`src/rtl/led_pkg.sv`:
```
// Shared types and helpers for the LED digit scanner.
//   onehot_sel : one-hot vector with bit idx set (zero if idx >= n)
//   apply_pol  : optional inversion of a select vector for active-low pins
//   ptr_width  : width of a digit index for n digits (minimum 1)
package led_pkg;

  localparam int unsigned MAX_DIGITS = 16;

  typedef logic [MAX_DIGITS-1:0] sel_vec_t;

  function automatic int unsigned ptr_width(input int unsigned n);
    return (n > 1) ? $clog2(n) : 1;
  endfunction

  function automatic sel_vec_t onehot_sel(input int unsigned idx, input int unsigned n);
    sel_vec_t v;
    v = '0;
    if (idx < n) v = sel_vec_t'(1) << idx;
    return v;
  endfunction

  function automatic sel_vec_t apply_pol(input sel_vec_t v, input logic active_low);
    return active_low ? ~v : v;
  endfunction

endpackage

```
`src/rtl/led_scan_div.sv`:
```
// Scan timebase: slot divider plus digit pointer.
//   i_clk, i_rst     : clock, async active-high reset
//   i_en             : advance enable; both counters freeze when low
//   o_div_cnt        : cycle index inside the current slot (registered)
//   o_ptr            : current digit slot (registered)
//   o_slot_start_c   : combinational, high when o_div_cnt is 0
module led_scan_div
  import led_pkg::*;
#(
  parameter int unsigned N_DIGITS = 8,
  parameter int unsigned CLK_DIV  = 50000,
  parameter int unsigned DIV_W    = $clog2(CLK_DIV),
  parameter int unsigned PTR_W    = ptr_width(N_DIGITS)
) (
  input  logic             i_clk,
  input  logic             i_rst,
  input  logic             i_en,
  output logic [DIV_W-1:0] o_div_cnt,
  output logic [PTR_W-1:0] o_ptr,
  output logic             o_slot_start_c
);

  localparam logic [DIV_W-1:0] DIV_LAST = DIV_W'(CLK_DIV - 1);
  localparam logic [PTR_W-1:0] PTR_LAST = PTR_W'(N_DIGITS - 1);

  logic [DIV_W-1:0] div_cnt_q, div_cnt_d;
  logic [PTR_W-1:0] ptr_q, ptr_d;
  logic             tc;

  // Next-state: count within the slot, step the pointer on terminal count.
  always_comb begin
    div_cnt_d = div_cnt_q;
    ptr_d     = ptr_q;
    tc        = (div_cnt_q == DIV_LAST);
    if (i_en) begin
      if (tc) begin
        div_cnt_d = '0;
        // Explicit wrap keeps the pointer in range for non-power-of-2 counts.
        ptr_d     = (ptr_q == PTR_LAST) ? '0 : ptr_q + PTR_W'(1);
      end else begin
        div_cnt_d = div_cnt_q + DIV_W'(1);
      end
    end
  end

  always_ff @(posedge i_clk or posedge i_rst) begin
    if (i_rst) begin
      div_cnt_q <= '0;
      ptr_q     <= '0;
    end else begin
      div_cnt_q <= div_cnt_d;
      ptr_q     <= ptr_d;
    end
  end

  assign o_div_cnt      = div_cnt_q;
  assign o_ptr          = ptr_q;
  assign o_slot_start_c = (div_cnt_q == '0);

endmodule

```
`src/rtl/led_scan_ctrl.sv`:
```
// Multiplexed LED digit scanner with PWM brightness and per-digit blanking.
//   i_clk, i_rst    : clock, async active-high reset
//   i_en            : scan enable (freezes timebase, blanks selects when low)
//   i_brightness    : duty level, sampled at the start of each slot
//   i_digit_mask    : 1 = digit shown, 0 = digit blanked (slot still used)
//   o_cs            : registered one-hot digit select, polarity per CS_ACTIVE_LOW
//   o_ptr           : registered index of the current slot (drives segment mux)
//   o_frame_start   : registered pulse on the first cycle of slot 0
module led_scan_ctrl
  import led_pkg::*;
#(
  parameter int unsigned N_DIGITS      = 8,
  parameter int unsigned CLK_DIV       = 50000,
  parameter int unsigned PWM_BITS      = 4,
  parameter bit          CS_ACTIVE_LOW = 1'b0,
  localparam int unsigned PTR_W        = ptr_width(N_DIGITS)
) (
  input  logic                i_clk,
  input  logic                i_rst,
  input  logic                i_en,
  input  logic [PWM_BITS-1:0] i_brightness,
  input  logic [N_DIGITS-1:0] i_digit_mask,
  output logic [N_DIGITS-1:0] o_cs,
  output logic [PTR_W-1:0]    o_ptr,
  output logic                o_frame_start
);

  localparam int unsigned DIV_W = $clog2(CLK_DIV);
  localparam sel_vec_t    CS_IDLE_FULL = apply_pol('0, CS_ACTIVE_LOW);
  localparam logic [N_DIGITS-1:0] CS_IDLE = CS_IDLE_FULL[N_DIGITS-1:0];

  logic [DIV_W-1:0]    div_cnt;
  logic [PTR_W-1:0]    ptr;
  logic                slot_start_c;

  logic [PWM_BITS-1:0] bright_q, bright_d;
  logic [N_DIGITS-1:0] cs_q, cs_d;
  logic [PTR_W-1:0]    ptr_q, ptr_d;
  logic                frame_q, frame_d;
  logic [PWM_BITS-1:0] phase;
  logic                pwm_on;
  logic                active;

  led_scan_div #(
    .N_DIGITS (N_DIGITS),
    .CLK_DIV  (CLK_DIV),
    .DIV_W    (DIV_W),
    .PTR_W    (PTR_W)
  ) u_div (
    .i_clk          (i_clk),
    .i_rst          (i_rst),
    .i_en           (i_en),
    .o_div_cnt      (div_cnt),
    .o_ptr          (ptr),
    .o_slot_start_c (slot_start_c)
  );

  // PWM compare, masking and polarity feeding the output registers.
  always_comb begin
    bright_d = bright_q;
    if (slot_start_c) bright_d = i_brightness;

    // Low bits of the slot counter act as the PWM ramp.
    phase  = div_cnt[PWM_BITS-1:0];
    pwm_on = (phase < bright_q);
    active = i_en && pwm_on && i_digit_mask[ptr];

    cs_d    = N_DIGITS'(apply_pol(active ? onehot_sel(32'(ptr), N_DIGITS) : '0,
                                  CS_ACTIVE_LOW));
    ptr_d   = ptr;
    frame_d = i_en && (ptr == '0) && slot_start_c;
  end

  always_ff @(posedge i_clk or posedge i_rst) begin
    if (i_rst) begin
      bright_q <= '0;
      cs_q     <= CS_IDLE;
      ptr_q    <= '0;
      frame_q  <= 1'b0;
    end else begin
      bright_q <= bright_d;
      cs_q     <= cs_d;
      ptr_q    <= ptr_d;
      frame_q  <= frame_d;
    end
  end

  assign o_cs          = cs_q;
  assign o_ptr         = ptr_q;
  assign o_frame_start = frame_q;

endmodule

```
`config.mk`:
```
export PLATFORM = asap7
export DESIGN_NAME = led_scan_ctrl
export DESIGN_NICKNAME = d
export VERILOG_FILES = /design/src/rtl/led_pkg.sv /design/src/rtl/led_scan_div.sv /design/src/rtl/led_scan_ctrl.sv
export SDC_FILE = /design/constraint.sdc
export NUM_CORES = 1
export LEC_CHECK = 0
export ABC_AREA = 1
export BUFFER_PORTS_ARGS = -buffer_cell BUFx4_ASAP7_75t_R
export CORE_ASPECT_RATIO = 1.2
export CORE_MARGIN = 2
export CORE_UTILIZATION = 53
export CORNER = TC
export DETAILED_ROUTE_END_ITERATION = 8
export PLACE_DENSITY_LB_ADDON = 0.15
export SYNTH_ARGS = -nofsm -noshare
export SYNTH_HDL_FRONTEND = slang
export SYNTH_HIERARCHICAL = 1
export SYNTH_MINIMUM_KEEP_SIZE = 0
export SYNTH_SLANG_ARGS = --single-unit
```
`constraint.sdc`:
```
# times in ps, capacitances in fF
create_clock -name i_clk -period 230 [get_ports i_clk]
set_input_delay 34.5 -clock i_clk [delete_from_list [all_inputs] [get_ports i_clk]]
set_output_delay 34.5 -clock i_clk [all_outputs]
set_load 0.5 [all_outputs]
```
Word level (Yosys, flattened, before mapping)
Cells that the tools add are included.
{ "totals": {"input_bits": 15, "out_inout_bits": 12, "wordCells": 25, "regBits": 35} }
{ "op_classes": {"add_sub_neg": 2, "n_lt_le_gt_ge": 2, "n_shift": 1, "muxes": 5, "n_reduce_logical": 7, "eq_ne": 2} }
{ "ops": {"columns": ["operator", "count"], "rows": [
  ["adder 16 x 1 -> 16 bit (second input constant)", 1],
  ["== test 16 bit (second input constant)", 1],
  ["zero test 16 bit", 1],
  ["two-way mux 16 bit", 1],
  ["two-way mux 8 bit", 1],
  ["left shift 1 x 3 -> 8 bit (first input constant)", 1],
  ["logical AND 1 bit", 4],
  ["< comparator 3 x 4 -> 1 bit (second input constant)", 1],
  ["< comparator 4 bit", 1],
  ["adder 3 x 1 -> 3 bit (second input constant)", 1],
  ["binary-select mux 1 bit (select 3 bit)", 1],
  ["== test 3 bit (second input constant)", 1],
  ["zero test 3 bit", 1],
  ["two-way mux 3 bit", 1],
  ["AND reduction 2 bit", 1],
  ["two-way mux 1 bit", 1]
]} }

Longest topological paths before layout
Gate-level depths: netlist of run 1.
{ "logic_depth": {"depth_word": 4, "ltp_mapped": 9} }

Cells and area by module
The synthesis of run 1 kept the hierarchy.
{ "modules_own_cells": {"columns": ["module", "seq_area_each_um2", "cells_each", "n_inst", "area_each_um2"], "rows": [
  ["led_scan_div", 7.203, 155, 1, 19.989],
  ["led_scan_ctrl", 6.065, 94, 1, 13.312]
]} }

Worst setup path after synthesis of run 1
No wires, ideal clock.
{ "synth_path": {"kind": "register to register", "startpoint": "reg u_div.div_cnt_q[5] (netlist: u_div/o_div_cnt[5])", "endpoint": "reg frame_q (netlist: o_frame_start)", "required_time_ps": 205.3, "arrival_ps": 226.0, "synth_period_minus_slack_ps": 250.7, "path_stages_with_launch": 6, "slack_ps": -20.7, "n_path_buf": 1, "setup_ps": 24.7, "cell_sequence": "DFFASRHQNx1 NAND2x1 NOR2x1 AND4x1 BUFx2 AND5x1"} }
{ "synth_via": {"elab_chain_len": 2} }
{ "synth_lines": {"columns": ["item", "line_no", "source"], "rows": [
  ["start, declared", "led_scan_div.sv:26", "logic [DIV_W-1:0] div_cnt_q, div_cnt_d;"],
  ["start signal, assigned", "led_scan_div.sv:51", "div_cnt_q <= div_cnt_d;"],
  ["zero test 16 bit", "led_scan_div.sv:58", "assign o_slot_start_c = (div_cnt_q == '0);"],
  ["via slot_start_c", "led_scan_ctrl.sv:34", "logic slot_start_c;"],
  ["logical AND 1 bit", "led_scan_ctrl.sv:71", "frame_d = i_en && (ptr == '0) && slot_start_c;"],
  ["via frame_d", "led_scan_ctrl.sv:39", "logic frame_q, frame_d;"],
  ["end signal, assigned", "led_scan_ctrl.sv:84", "frame_q <= frame_d;"],
  ["end, declared", "led_scan_ctrl.sv:39", null]
]} }
The timed path passes the listed nets, and every way through them passes these cells.
A chain may end at the register's enable or synchronous reset.

Final worst setup path of run 1
{ "layout_path": {"startpoint": "reg u_div.div_cnt_q[1] (netlist: u_div/o_div_cnt[1])", "endpoint": "reg u_div.div_cnt_q[6] (netlist: u_div/o_div_cnt[6])"} }
{ "layout_via": {"elab_chain_len": 2, "elab_cells_between_ends": 3} }
{ "layout_lines": {"columns": ["item", "line_no", "source"], "rows": [
  ["adder 16 x 1 -> 16 bit or == test 16 bit (tied branches)", "led_scan_div.sv:41, led_scan_div.sv:34", null],
  ["two-way mux 16 bit (*)", "led_scan_div.sv:36", "if (tc) begin"]
]} }
Every way passes the cells marked *; elsewhere a longest branch is shown, timed or not.

==> results of run 1 <==
cell type report:
class                   count  area (um^2)  area share
well taps                  62         1.81      0.0410
clock inverters             1       0.0875     0.00198
tie cells                  35         1.53      0.0347
inverters                  49         2.43      0.0552
clock buffers               7        0.714      0.0162
multi-input cells         155         17.4       0.394
flip-flops and latches     35         13.3       0.301
repair buffers             72         6.91       0.157
layer usage:
metal  vias up  part of all wire
M1         932                 -
M2        1232              0.33
M3          99              0.56
M4          18             0.086
M5           0             0.017
M6           0                 0
M7           -                 0
critical path, stage by stage (launching register included):
cell         delay (ps)
DFFASRHQNx1          76
NOR2x2               26
NAND2x2              25
NOR2x2               26
NAND3x2              33
AND3x1               32
final timing paths:
path                                          from                  end  slack [ps]  cells past startpoint
worst min register to register         bright_q[1]          bright_q[1]          75                      2
worst max-delay path            u_div/o_div_cnt[1]   u_div/o_div_cnt[6]         -10                      5
max in group asynchronous                    i_rst  u_div/o_div_cnt[11]         173                      2
min in group asynchronous                    i_rst        o_frame_start          15                      2
worst min-delay path                          i_en   u_div/o_div_cnt[1]           7                      2
worst max register to register  u_div/o_div_cnt[1]   u_div/o_div_cnt[6]         -10                      5
what timing repair did:
item	4_1_cts	5_1_grt
pin swaps	10	18
setup endpoints to repair	24	27
gates cloned	0	0
gates resized for setup	0	11
endpoints found under the hold margin	0	4
hold buffers	0	4
setup buffers	9	3
through the flow:
step                instances  hold slack [ps]  cell area [um^2]  setup TNS [ps]
global placement          392             65.9              41.3           -32.9
CTS                       409             1.52              43.0           -47.5
floorplan                 279             41.6              34.8           -47.4
detailed placement        392             66.3              41.3           -59.2
global route              416             3.27              44.1            -287
finish                    416             6.81              44.1           -88.8
registers in the layout (all words and copies together) (netlist names):
| signal | count |
|---|---|
| o_frame_start | 1 |
| o_cs | 8 |
| o_ptr | 3 |
| u_div/o_ptr | 3 |
| u_div/o_div_cnt | 16 |
| bright_q | 4 |
where the power goes:
part           switching [W]  total [W]  internal, W
Clock              0.0000618   0.000115    0.0000532
Combinational       0.000176   0.000338     0.000162
Sequential         0.0000337   0.000206     0.000172
==> impl_metrics.sql, run 1 <==
INSERT INTO impl_metrics (metric_group, metric, value, unit) VALUES
('job', 'max_cap_violations', '0', ''),
('detailed_routing', 'wl_m3', '332', 'um'),
('clock_network', 'htreeDepth', '2', ''),
('placement', 'dp_slack', '-8.19', 'ps'),
('timing', 'pin_slew_with_the_least_headroom_to_its_limit', '163', 'ps'),
('global_route', 'gr-total-overflow', '0', ''),
('synthesis', 'post_synth_inst_count', '246', ''),
('layout', 'area.growth.synth_to_final', '33.0', '%'),
('worst_setup_path', 'critical_path_class', 'reg -> reg', ''),
('placement', 'numPortBuffers', '26', ''),
('floorplanning', 'initial_core_utilization', '0.556', ''),
('layout', 'postLayoutCoreUtil', '0.739', ''),
('global_route', 'grt_pass1_vias', '2222', ''),
('detailed_routing', 'wl', '592', 'um'),
('clock_network', 'numCtsBuffers', '5', ''),
('global_route', 'grt_use_m2', '0.103', ''),
('synthesis', 'yosys_warnings', '33', ''),
('run_status', 'status', 'finished, violations left', ''),
('timing', 'final.min_clock_period', '240', 'ps'),
('synthesis', 'syn-mean-instance-area', '0.135', 'um^2'),
('clock_network', 'cts-root-buf', 'BUFx2', ''),
('global_route', 'grt_start_max_net_pins', '20', ''),
('clock_network', 'cts_max_path_buffers', '2', ''),
('floorplanning', 'die_w', '11.2', 'um'),
('detailed_routing', 'antenna_left', '0', ''),
('worst_setup_path', 'crit_fanout', '6', ''),
('global_route', 'grt-busiest-layer', 'M3', ''),
('synthesis', 'mappedNetlistArea', '33.2', 'um^2'),
('floorplanning', 'floorplan.die_area', '142', 'um^2'),
('layout', 'num-nets-final', '368', ''),
('global_route', 'gr-usage-m3', '0.122', ''),
('min_path', 'min-delay-path-class', 'in -> reg', ''),
('power', 'finalPower', '0.000658', 'W'),
('timing', 'slew_viol_final', '0', ''),
('global_route', 'global_route_wire_length_before_repair', '1.00', 'mm'),
('clock_network', 'clock_sinks', '35', ''),
('timing', 'final_min_period_over_clock_period', '1.04', ''),
('worst_setup_path', 'crit_path_start_kind', 'register', ''),
('layout', 'mostFrequentLayoutCell', 'INVx1', ''),
('global_route', 'global_routing_usage_summed_across_all_routing_layers', '0.0542', ''),
('run_status', 'violated_checks', 'setup timing', ''),
('worst_setup_path', 'worstPathArrival', '275', 'ps'),
('detailed_routing', 'vias', '2281', ''),
('detailed_routing', 'remaining_drc_errors', '0', ''),
('placement', 'gpl.final_weighted_congestion', '0.559', ''),
('clock_network', 'clk_pin_slew_worst_paths', '34', 'ps'),
('power', 'ir_worst_vdd', '0.00379', 'V'),
('placement', 'detailed_place_hpwl', '491', 'um'),
('timing', 'unrepaired_setup_endpoints_after_global_routing', 'yes', ''),
('detailed_routing', 'number_of_detailed_route_iterations_in_the_first_pass', '3', ''),
('floorplanning', 'core-area', '59.7', 'um^2'),
('worst_setup_path', 'data_required_time_of_the_critical_path', '265', 'ps'),
('detailed_routing', 'm2_length', '197', 'um'),
('layout', 'highest_count_cells_in_the_layout_ignoring_fill_and_taps', 'INVx1 (39), BUFx3 (37), DFFASRHQNx1 (35), TIEHIx1 (35), NAND2x1 (31)', ''),
('timing', 'final-hold-violation-count', '0', ''),
('timing', 'report.final.setup_viol', '19', ''),
('clock_network', 'cts_tree', 'done', ''),
('worst_setup_path', 'critical_path.endpoint_type', 'register', ''),
('timing', 'fmax', '4170', 'MHz'),
('power', 'powerDensity', '14900', 'nW/um^2'),
('power', 'power.static_leakage', '36.8', 'nW'),
('layout', 'n_antenna_cell', '0', ''),
('detailed_routing', 'drt_iter0_markers', '39', ''),
('layout', 'drive_gt1_frac', '0.347', ''),
('layout', 'fill_cells', '309', ''),
('detailed_routing', 'via_per_inst', '5.48', ''),
('floorplanning', 'die_height', '12.7', 'um'),
('global_route', 'grt_util_m4', '0.0228', ''),
('clock_network', 'worstSkewPairLatency', '53', 'ps'),
('detailed_routing', 'wl_m4', '51', 'um'),
('floorplanning', 'io-pin-count', '27', ''),
('timing', 'remaining_max_slew_budget_at_the_tightest_pin', '0.490', ''),
('detailed_routing', 'routed_wire_length_per_instance', '1.42', 'um'),
('floorplanning', 'floorplan.rows', '31', ''),
('timing', 'clock_skew', '4.97', 'ps'),
('timing', 'post-route-worst-setup-slack', '-10.1', 'ps');
Power figures use the tool's default switching activity.
==> inputs of run 2 (changes only) <==
Settings changed: CORE_ASPECT_RATIO 1.2 to unset, SYNTH_HIERARCHICAL 1 to unset, SYNTH_MINIMUM_KEEP_SIZE 0 to unset.
==> run 2 against run 1 <==
  * The run still ends with setup timing unresolved
  * Non-clock buffer count shrank 19
  * Synthesized cell count decreased by 9.8%
  * Global-route usage shrank 0.51 points
  * Worst setup slack better by 8.3 ps
  * Total power decreased by 19%
  * Sequential power shrank 6%
  * Critical path depth increased by 1
  * Routed wire length decreased by 13%
  * First-iteration DRC count up 36%
  * Register-to-register slack improved by 8 ps
  * Area after synthesis shrank 4.4%
  * Clock power barely moved
  * Critical path type unchanged
  * Critical endpoint is now u_div.o_div_cnt[10]
  * Largest power group unchanged
==> impl_metrics.sql, run 2 <==
INSERT INTO impl_metrics (metric_group, metric, value, unit) VALUES
('timing', 'worst_hold_slack', '3.12', 'ps'),
('placement', 'detailed_place_hpwl', '411', 'um'),
('synthesis', 'post_synth_main_area_contributors', 'DFFASRHQNx1 (42%), NAND2x1 (8.3%), NOR2x1 (6.9%)', ''),
('detailed_routing', 'remaining_drc_errors', '0', ''),
('detailed_routing', 'via_per_inst', '5.48', ''),
('power', 'switching_power', '0.000202', 'W'),
('detailed_routing', 'antenna_left', '0', ''),
('worst_setup_path', 'critical_path.endpoint_type', 'register', ''),
('layout', 'sequential_cell_area', '13.3', 'um^2'),
('synthesis', 'synth_most_common_cell', 'INVx1', ''),
('worst_setup_path', 'timing.reg2reg.setup_slack', '-2', 'ps'),
('clock_network', 'cts_max_path_buffers', '2', ''),
('clock_network', 'clk_pin_slew_worst_paths', '31', 'ps'),
('timing', 'fmax', '4310', 'MHz'),
('worst_setup_path', 'crit_path_start_kind', 'register', ''),
('job', 'max_cap_violations', '0', ''),
('timing', 'slew_viol_final', '0', ''),
('layout', 'num-nets-final', '325', ''),
('run_status', 'violated_checks', 'setup timing', ''),
('worst_setup_path', 'cp-endpoint', 'u_div.o_div_cnt[10]', ''),
('worst_setup_path', 'worst_reg2reg_path_startpoint', 'u_div.o_div_cnt[3]', ''),
('worst_setup_path', 'cp_common_cell', 'NAND2x2', ''),
('detailed_routing', 'drt_iter0_markers', '53', ''),
('layout', 'number_of_flip_flops_under_the_largest_register_name', '16', ''),
('floorplanning', 'initial_core_utilization', '0.547', ''),
('layout', 'postLayoutCoreUtil', '0.693', ''),
('worst_setup_path', 'crit_fanout', '6', ''),
('layout', 'area.growth.synth_to_final', '26.7', '%'),
('timing', 'final.min_clock_period', '232', 'ps'),
('layout', 'fill_cells', '309', ''),
('worst_setup_path', 'worst_path_dominant_cell_family', 'simple AND/OR/NAND/NOR gates', ''),
('detailed_routing', 'vias', '2011', ''),
('synthesis', 'dominantRegCellSynth', 'DFFASRHQNx1', ''),
('timing', 'final_min_period_over_clock_period', '1.01', ''),
('floorplanning', 'die_w', '11.7', 'um'),
('power', 'share_of_power_burned_in_the_clock_network', '0.214', ''),
('power', 'power.internal', '0.000328', 'W'),
('power', 'ir_worst_vdd', '0.00362', 'V'),
('clock_network', 'htreeDepth', '2', ''),
('timing', 'pin_slew_with_the_least_headroom_to_its_limit', '108', 'ps'),
('layout', 'drive_gt1_frac', '0.322', ''),
('synthesis', 'asyncSetResetFlopFracSynth', '1.00', ''),
('timing', 'remaining_max_slew_budget_at_the_tightest_pin', '0.662', ''),
('run_status', 'status', 'finished, violations left', ''),
('timing', 'report.final.setup_viol', '4', ''),
('worst_setup_path', 'worstPathArrival', '267', 'ps'),
('worst_setup_path', 'r2r_end', 'u_div.o_div_cnt[10]', ''),
('layout', 'multi_input_combinational_cell_area', '15.9', 'um^2'),
('floorplanning', 'floorplan.rows', '28', ''),
('worst_setup_path', 'cpMaxStageDelayCell', 'DFFASRHQNx1', ''),
('min_path', 'min-delay-path-class', 'in -> reg', ''),
('timing', 'post-route-worst-setup-slack', '-1.82', 'ps'),
('placement', 'placed_cell_area', '38.7', 'um^2'),
('floorplanning', 'die_height', '11.7', 'um'),
('layout', 'layoutNonFillerInstCount', '367', ''),
('worst_setup_path', 'data_required_time_of_the_critical_path', '265', 'ps'),
('timing', 'unrepaired_setup_endpoints_after_global_routing', 'yes', ''),
('detailed_routing', 'routed_wire_length_per_instance', '1.40', 'um'),
('synthesis', 'yosys_register_bits', '35', ''),
('power', 'pwr-share-seq', '0.365', ''),
('worst_setup_path', 'reg2reg_depth', '6', ''),
('placement', 'dpl.cell_count', '354', ''),
('global_route', 'grt_start_max_net_pins', '36', ''),
('clock_network', 'clock_sinks', '35', ''),
('floorplanning', 'core-area', '58.0', 'um^2'),
('power', 'finalPower', '0.000530', 'W'),
('global_route', 'global_routing_usage_summed_across_all_routing_layers', '0.0491', ''),
('power', 'combPwrFrac', '0.422', ''),
('synthesis', 'synth_sequential_area_ratio', '0.418', ''),
('power', 'powerDensity', '13200', 'nW/um^2'),
('synthesis', 'synth_cell_type_count', '34', ''),
('clock_network', 'cts-root-buf', 'BUFx2', ''),
('layout', 'highest_count_cells_in_the_layout_ignoring_fill_and_taps', 'DFFASRHQNx1 (35), TIEHIx1 (35), INVx1 (34)', ''),
('floorplanning', 'io-pin-count', '27', ''),
('worst_setup_path', 'path_depth', '6', ''),
('power', 'power.static_leakage', '30.2', 'nW'),
('worst_setup_path', 'critical_path_buf_inv_count', '0', ''),
('synthesis', 'post_synth_inst_count', '222', ''),
('clock_network', 'numCtsBuffers', '5', ''),
('placement', 'numPortBuffers', '26', ''),
('synthesis', 'mappedNetlistArea', '31.7', 'um^2'),
('floorplanning', 'floorplan.die_area', '138', 'um^2'),
('layout', 'n_antenna_cell', '0', ''),
('worst_setup_path', 'cpPeakStageDelay', '67', 'ps'),
('synthesis', 'syn-mean-instance-area', '0.143', 'um^2'),
('layout', 'finalInstanceArea', '40.2', 'um^2'),
('global_route', 'gr-total-overflow', '0', ''),
('detailed_routing', 'number_of_detailed_route_iterations_in_the_first_pass', '2', ''),
('power', 'sw_frac_of_total', '0.381', ''),
('placement', 'gpl.final_weighted_congestion', '0.560', ''),
('clock_network', 'worstSkewPairLatency', '52', 'ps'),
('worst_setup_path', 'crit_path_cell_trace', 'NOR2x1, NAND3x2, NOR2x2, NAND2x2, OAI21x1, NAND2x2', ''),
('timing', 'clock_skew', '4.28', 'ps'),
('worst_setup_path', 'critical_path.startpoint', 'u_div.o_div_cnt[3]', ''),
('worst_setup_path', 'critical_path_class', 'reg -> reg', ''),
('synthesis', 'post-synth-top-area-fraction', '0.418', ''),
('synthesis', 'yosys_warnings', '1', ''),
('clock_network', 'cts_tree', 'done', ''),
('global_route', 'grt_pass1_vias', '2029', ''),
('global_route', 'global_route_wire_length_before_repair', '894', 'um'),
('synthesis', 'yosys.area.top_type', 'DFFASRHQNx1', ''),
('synthesis', 'synth.cells.most_frequent', 'INVx1 (37), DFFASRHQNx1 (35), NAND2x1 (30)', ''),
('detailed_routing', 'wl', '515', 'um'),
('timing', 'final-hold-violation-count', '0', '');
==> run 2: worst min-delay path by stage <==
stage	endpoint	from	cells after the start	slack, ps
finish	bright_q[0]	i_brightness[0]	3	3
global placement	o_ptr[1]	u_div.o_ptr[1]	1	64
CTS	bright_q[3]	i_brightness[3]	3	1
floorplan	bright_q[0]	i_brightness[0]	2	39
global route	bright_q[0]	i_brightness[0]	3	1
detailed placement	o_ptr[1]	u_div.o_ptr[1]	1	64
==> run 2: stage by stage <==
stage	setup TNS, ps	setup WS (ps)
after floorplan	-94.6	-14.4
after global placement	0	4.90
after detailed placement	0	2.20
after global routing	-64.1	-10.8
final	-3.82	-1.82
after CTS	-6.38	-2.31
==> run 2: worst register-to-register path, stage delays in order, from the launching register on <==
cell         delay, ps
DFFASRHQNx1         67
NOR2x1              26
NAND3x2             37
NOR2x2              32
NAND2x2             24
OAI21x1             16
NAND2x2             14
==> run 2: cells by family after synthesis <==
logic type,share of synthesized area
AO/OA/AOI/OAI,0.168
XOR/XNOR,0.0358
buffers and inverters,0.0869
flip-flops,0.418
other,0.00138
AND/OR/NAND/NOR,0.290
==> run 2: area by class of cell <==
class                      instances  area share
sequential                        35       0.330
tap                               56      0.0406
tie                               35      0.0381
timing repair buffer              53       0.126
multi-input combinational        138       0.395
clock buffer                       8      0.0196
inverter                          42      0.0511
==> run 2: power groups by stage <==
stage | Sequential, W | Combinational (W) | Clock, W
after floorplan | 0.000205 | 0.000156 | 0
final | 0.000193 | 0.000224 | 0.000113
after global routing | 0.000195 | 0.000234 | 0.000121
after global placement | 0.000197 | 0.000205 | 0
after CTS | 0.000193 | 0.000216 | 0.000115
after detailed placement | 0.000198 | 0.000207 | 0
==> run 2: repair_timing <==
action	4_1_cts	5_1_grt
resized for setup	0	6
hold endpoints to repair	0	1
endpoints found under the setup margin	7	24
hold buffers	0	1
setup buffers	2	2
pin swaps	5	6
==> run 2: layer usage <==
metal,wire length (um),vias to the layer above,global-route usage
M1,-,828,-
M2,180,1088,0.0980
M6,0,0,0
M3,274,72,0.105
M4,30,23,0.0125
M5,29,0,0.0227
M7,0,-,0
==> inputs of run 3 (changes only) <==
Settings changed: MAX_ROUTING_LAYER set to M5.
==> run 3 against run 2 <==
  * Sequential power about the same
  * Worst hold slack is essentially flat
  * Clock skew is 0.12 ps lower
  * Final cell count up 1.9%
  * Register-to-register slack better by 4 ps
  * Total power increased by 2.2%
  * Critical path depth stayed put
  * Non-clock buffer count increased by 7
  * Clock power about the same
  * The run now ends clean
  * Largest power group unchanged
  * Global-route usage grew 1.3 points
==> impl_metrics.sql, run 3 (synthesis gave the netlist of run 2 again) <==
INSERT INTO impl_metrics (metric_group, metric, value, unit) VALUES
('run_status', 'status', 'complete, no violations', ''),
('detailed_routing', 'vias', '2045', ''),
('layout', 'number_of_flip_flops_under_the_largest_register_name', '16', ''),
('worst_setup_path', 'worstPathArrival', '263', 'ps'),
('floorplanning', 'floorplan.rows', '28', ''),
('timing', 'remaining_max_slew_budget_at_the_tightest_pin', '0.667', ''),
('timing', 'clock_skew', '4.15', 'ps'),
('layout', 'highest_count_cells_in_the_layout_ignoring_fill_and_taps', 'DFFASRHQNx1 (35), TIEHIx1 (35), INVx1 (34)', ''),
('power', 'share_of_power_burned_in_the_clock_network', '0.210', ''),
('layout', 'finalInstanceArea', '40.8', 'um^2'),
('power', 'ir_worst_vdd', '0.00406', 'V'),
('power', 'pwr-share-seq', '0.355', ''),
('placement', 'numPortBuffers', '26', ''),
('layout', 'num-nets-final', '332', ''),
('layout', 'fill_cells', '324', ''),
('layout', 'sequential_cell_area', '13.3', 'um^2'),
('min_path', 'min-delay-path-class', 'in -> reg', ''),
('placement', 'detailed_place_hpwl', '406', 'um'),
('worst_setup_path', 'cpMaxStageDelayCell', 'DFFASRHQNx1', ''),
('worst_setup_path', 'critical_path.endpoint_type', 'register', ''),
('job', 'max_cap_violations', '0', ''),
('clock_network', 'cts_max_path_buffers', '2', ''),
('floorplanning', 'floorplan.die_area', '138', 'um^2'),
('timing', 'unrepaired_setup_endpoints_after_global_routing', 'yes', ''),
('power', 'finalPower', '0.000542', 'W'),
('floorplanning', 'initial_core_utilization', '0.547', ''),
('clock_network', 'clk_pin_slew_worst_paths', '32', 'ps'),
('worst_setup_path', 'data_required_time_of_the_critical_path', '265', 'ps'),
('clock_network', 'cts-root-buf', 'BUFx2', ''),
('power', 'powerDensity', '13300', 'nW/um^2'),
('timing', 'slew_viol_final', '0', ''),
('placement', 'gpl.final_weighted_congestion', '0.590', ''),
('detailed_routing', 'wl', '511', 'um'),
('floorplanning', 'die_w', '11.7', 'um'),
('placement', 'placed_cell_area', '38.7', 'um^2'),
('detailed_routing', 'remaining_drc_errors', '0', ''),
('global_route', 'global_route_wire_length_before_repair', '869', 'um'),
('floorplanning', 'die_height', '11.7', 'um'),
('power', 'sw_frac_of_total', '0.377', ''),
('power', 'switching_power', '0.000204', 'W'),
('global_route', 'grt_pass1_vias', '2042', ''),
('power', 'power.internal', '0.000337', 'W'),
('floorplanning', 'core-area', '58.0', 'um^2'),
('clock_network', 'numCtsBuffers', '5', ''),
('worst_setup_path', 'crit_path_start_kind', 'register', ''),
('detailed_routing', 'via_per_inst', '5.47', ''),
('layout', 'drive_gt1_frac', '0.336', ''),
('timing', 'final-hold-violation-count', '0', ''),
('detailed_routing', 'routed_wire_length_per_instance', '1.37', 'um'),
('worst_setup_path', 'cp_common_cell', 'NOR2x2', ''),
('worst_setup_path', 'crit_fanout', '5', ''),
('layout', 'multi_input_combinational_cell_area', '15.9', 'um^2'),
('clock_network', 'clock_sinks', '35', ''),
('detailed_routing', 'number_of_detailed_route_iterations_in_the_first_pass', '2', ''),
('global_route', 'gr-total-overflow', '0', ''),
('power', 'power.static_leakage', '31.3', 'nW'),
('power', 'combPwrFrac', '0.435', ''),
('layout', 'n_antenna_cell', '0', ''),
('clock_network', 'htreeDepth', '2', ''),
('detailed_routing', 'antenna_left', '0', ''),
('worst_setup_path', 'cpPeakStageDelay', '72', 'ps'),
('layout', 'area.growth.synth_to_final', '28.6', '%'),
('worst_setup_path', 'critical_path_class', 'reg -> reg', ''),
('floorplanning', 'io-pin-count', '27', ''),
('detailed_routing', 'drt_iter0_markers', '24', ''),
('global_route', 'global_routing_usage_summed_across_all_routing_layers', '0.0624', ''),
('clock_network', 'cts_tree', 'done', ''),
('timing', 'fmax', '4380', 'MHz'),
('clock_network', 'worstSkewPairLatency', '51', 'ps'),
('worst_setup_path', 'crit_path_cell_trace', 'NOR2x2, NAND3x2, NOR2x2, NAND2x2, OAI21x1, NOR2x2', ''),
('timing', 'report.final.setup_viol', '0', ''),
('global_route', 'grt_start_max_net_pins', '36', ''),
('timing', 'final.min_clock_period', '228', 'ps'),
('timing', 'pin_slew_with_the_least_headroom_to_its_limit', '107', 'ps'),
('timing', 'final_min_period_over_clock_period', '0.992', '');
## run 3: cell count changes in the layout (fill, tap and decap cells not counted), sizes merged
cell	change
BUF	+7
## run 3: metrics by stage
stage                     hold slack (ps)  std cells  worst slack [ps]   util  TNS (ps)
final                                3.14        374              1.82  0.704         0
after global routing                 1.07        374             -7.30  0.704     -44.6
after global placement               63.9        354              4.56  0.667         0
after CTS                            1.48        365            -0.491  0.685    -0.491
after detailed placement             64.0        354              3.13  0.667         0
after floorplan                      38.7        256             -14.4      -     -94.6
## run 3: layout make-up
type / count / area share
clock buffers: 8 / 0.0193
flip-flops and latches: 35 / 0.325
multi-input cells: 138 / 0.389
repair buffers: 60 / 0.139
inverters: 42 / 0.0504
well taps: 56 / 0.0400
tie cells: 35 / 0.0375
## run 3: critical path: cells and delay by family (launching register included)
family | cells | cell delay (ps)
and+or+nand+nor | 5 | 121
DFF | 1 | 72
AOI/OAI and AO/OA | 1 | 17
## run 3: power groups by stage
stage               Combinational (W)  Sequential [W]  Clock [W]
floorplan                    0.000156        0.000205          0
global placement             0.000205        0.000197          0
detailed placement           0.000206        0.000198          0
CTS                          0.000216        0.000193   0.000115
global route                 0.000246        0.000194   0.000120
finish                       0.000236        0.000192   0.000114
## run 3: routing by layer
| metal | routed length (um) | vias to the layer above | global-route usage | share of wire |
|---|---|---|---|---|
| M6 | 0 | 0 | - | 0 |
| M1 | - | 842 | - | - |
| M2 | 186 | 1111 | 0.0961 | 0.36 |
| M7 | 0 | - | - | 0 |
| M5 | 35 | 0 | 0.0236 | 0.068 |
| M3 | 261 | 71 | 0.101 | 0.51 |
| M4 | 27 | 21 | 0.0119 | 0.053 |
## run 3: repair_timing
item	in CTS	in global routing
setup endpoints to repair	5	25
resized for setup	0	6
hold buffers	0	1
pin swaps	6	13
setup buffers	3	8
endpoints found under the hold margin	0	1
## run 3: path summary, 6_finish.rpt
kind / cells past startpoint / slack (ps) / to / startpoint
max: 6 / 2 / u_div.o_div_cnt[9] / u_div.o_div_cnt[0]
max reg2reg: 6 / 2 / u_div.o_div_cnt[9] / u_div.o_div_cnt[0]
min reg2reg: 1 / 59 / o_ptr[1] / u_div.o_ptr[1]
min in group asynchronous: 3 / 22 / bright_q[0] / i_rst
min: 3 / 3 / bright_q[0] / i_brightness[0]
max in group asynchronous: 3 / 176 / u_div.o_div_cnt[7] / i_rst
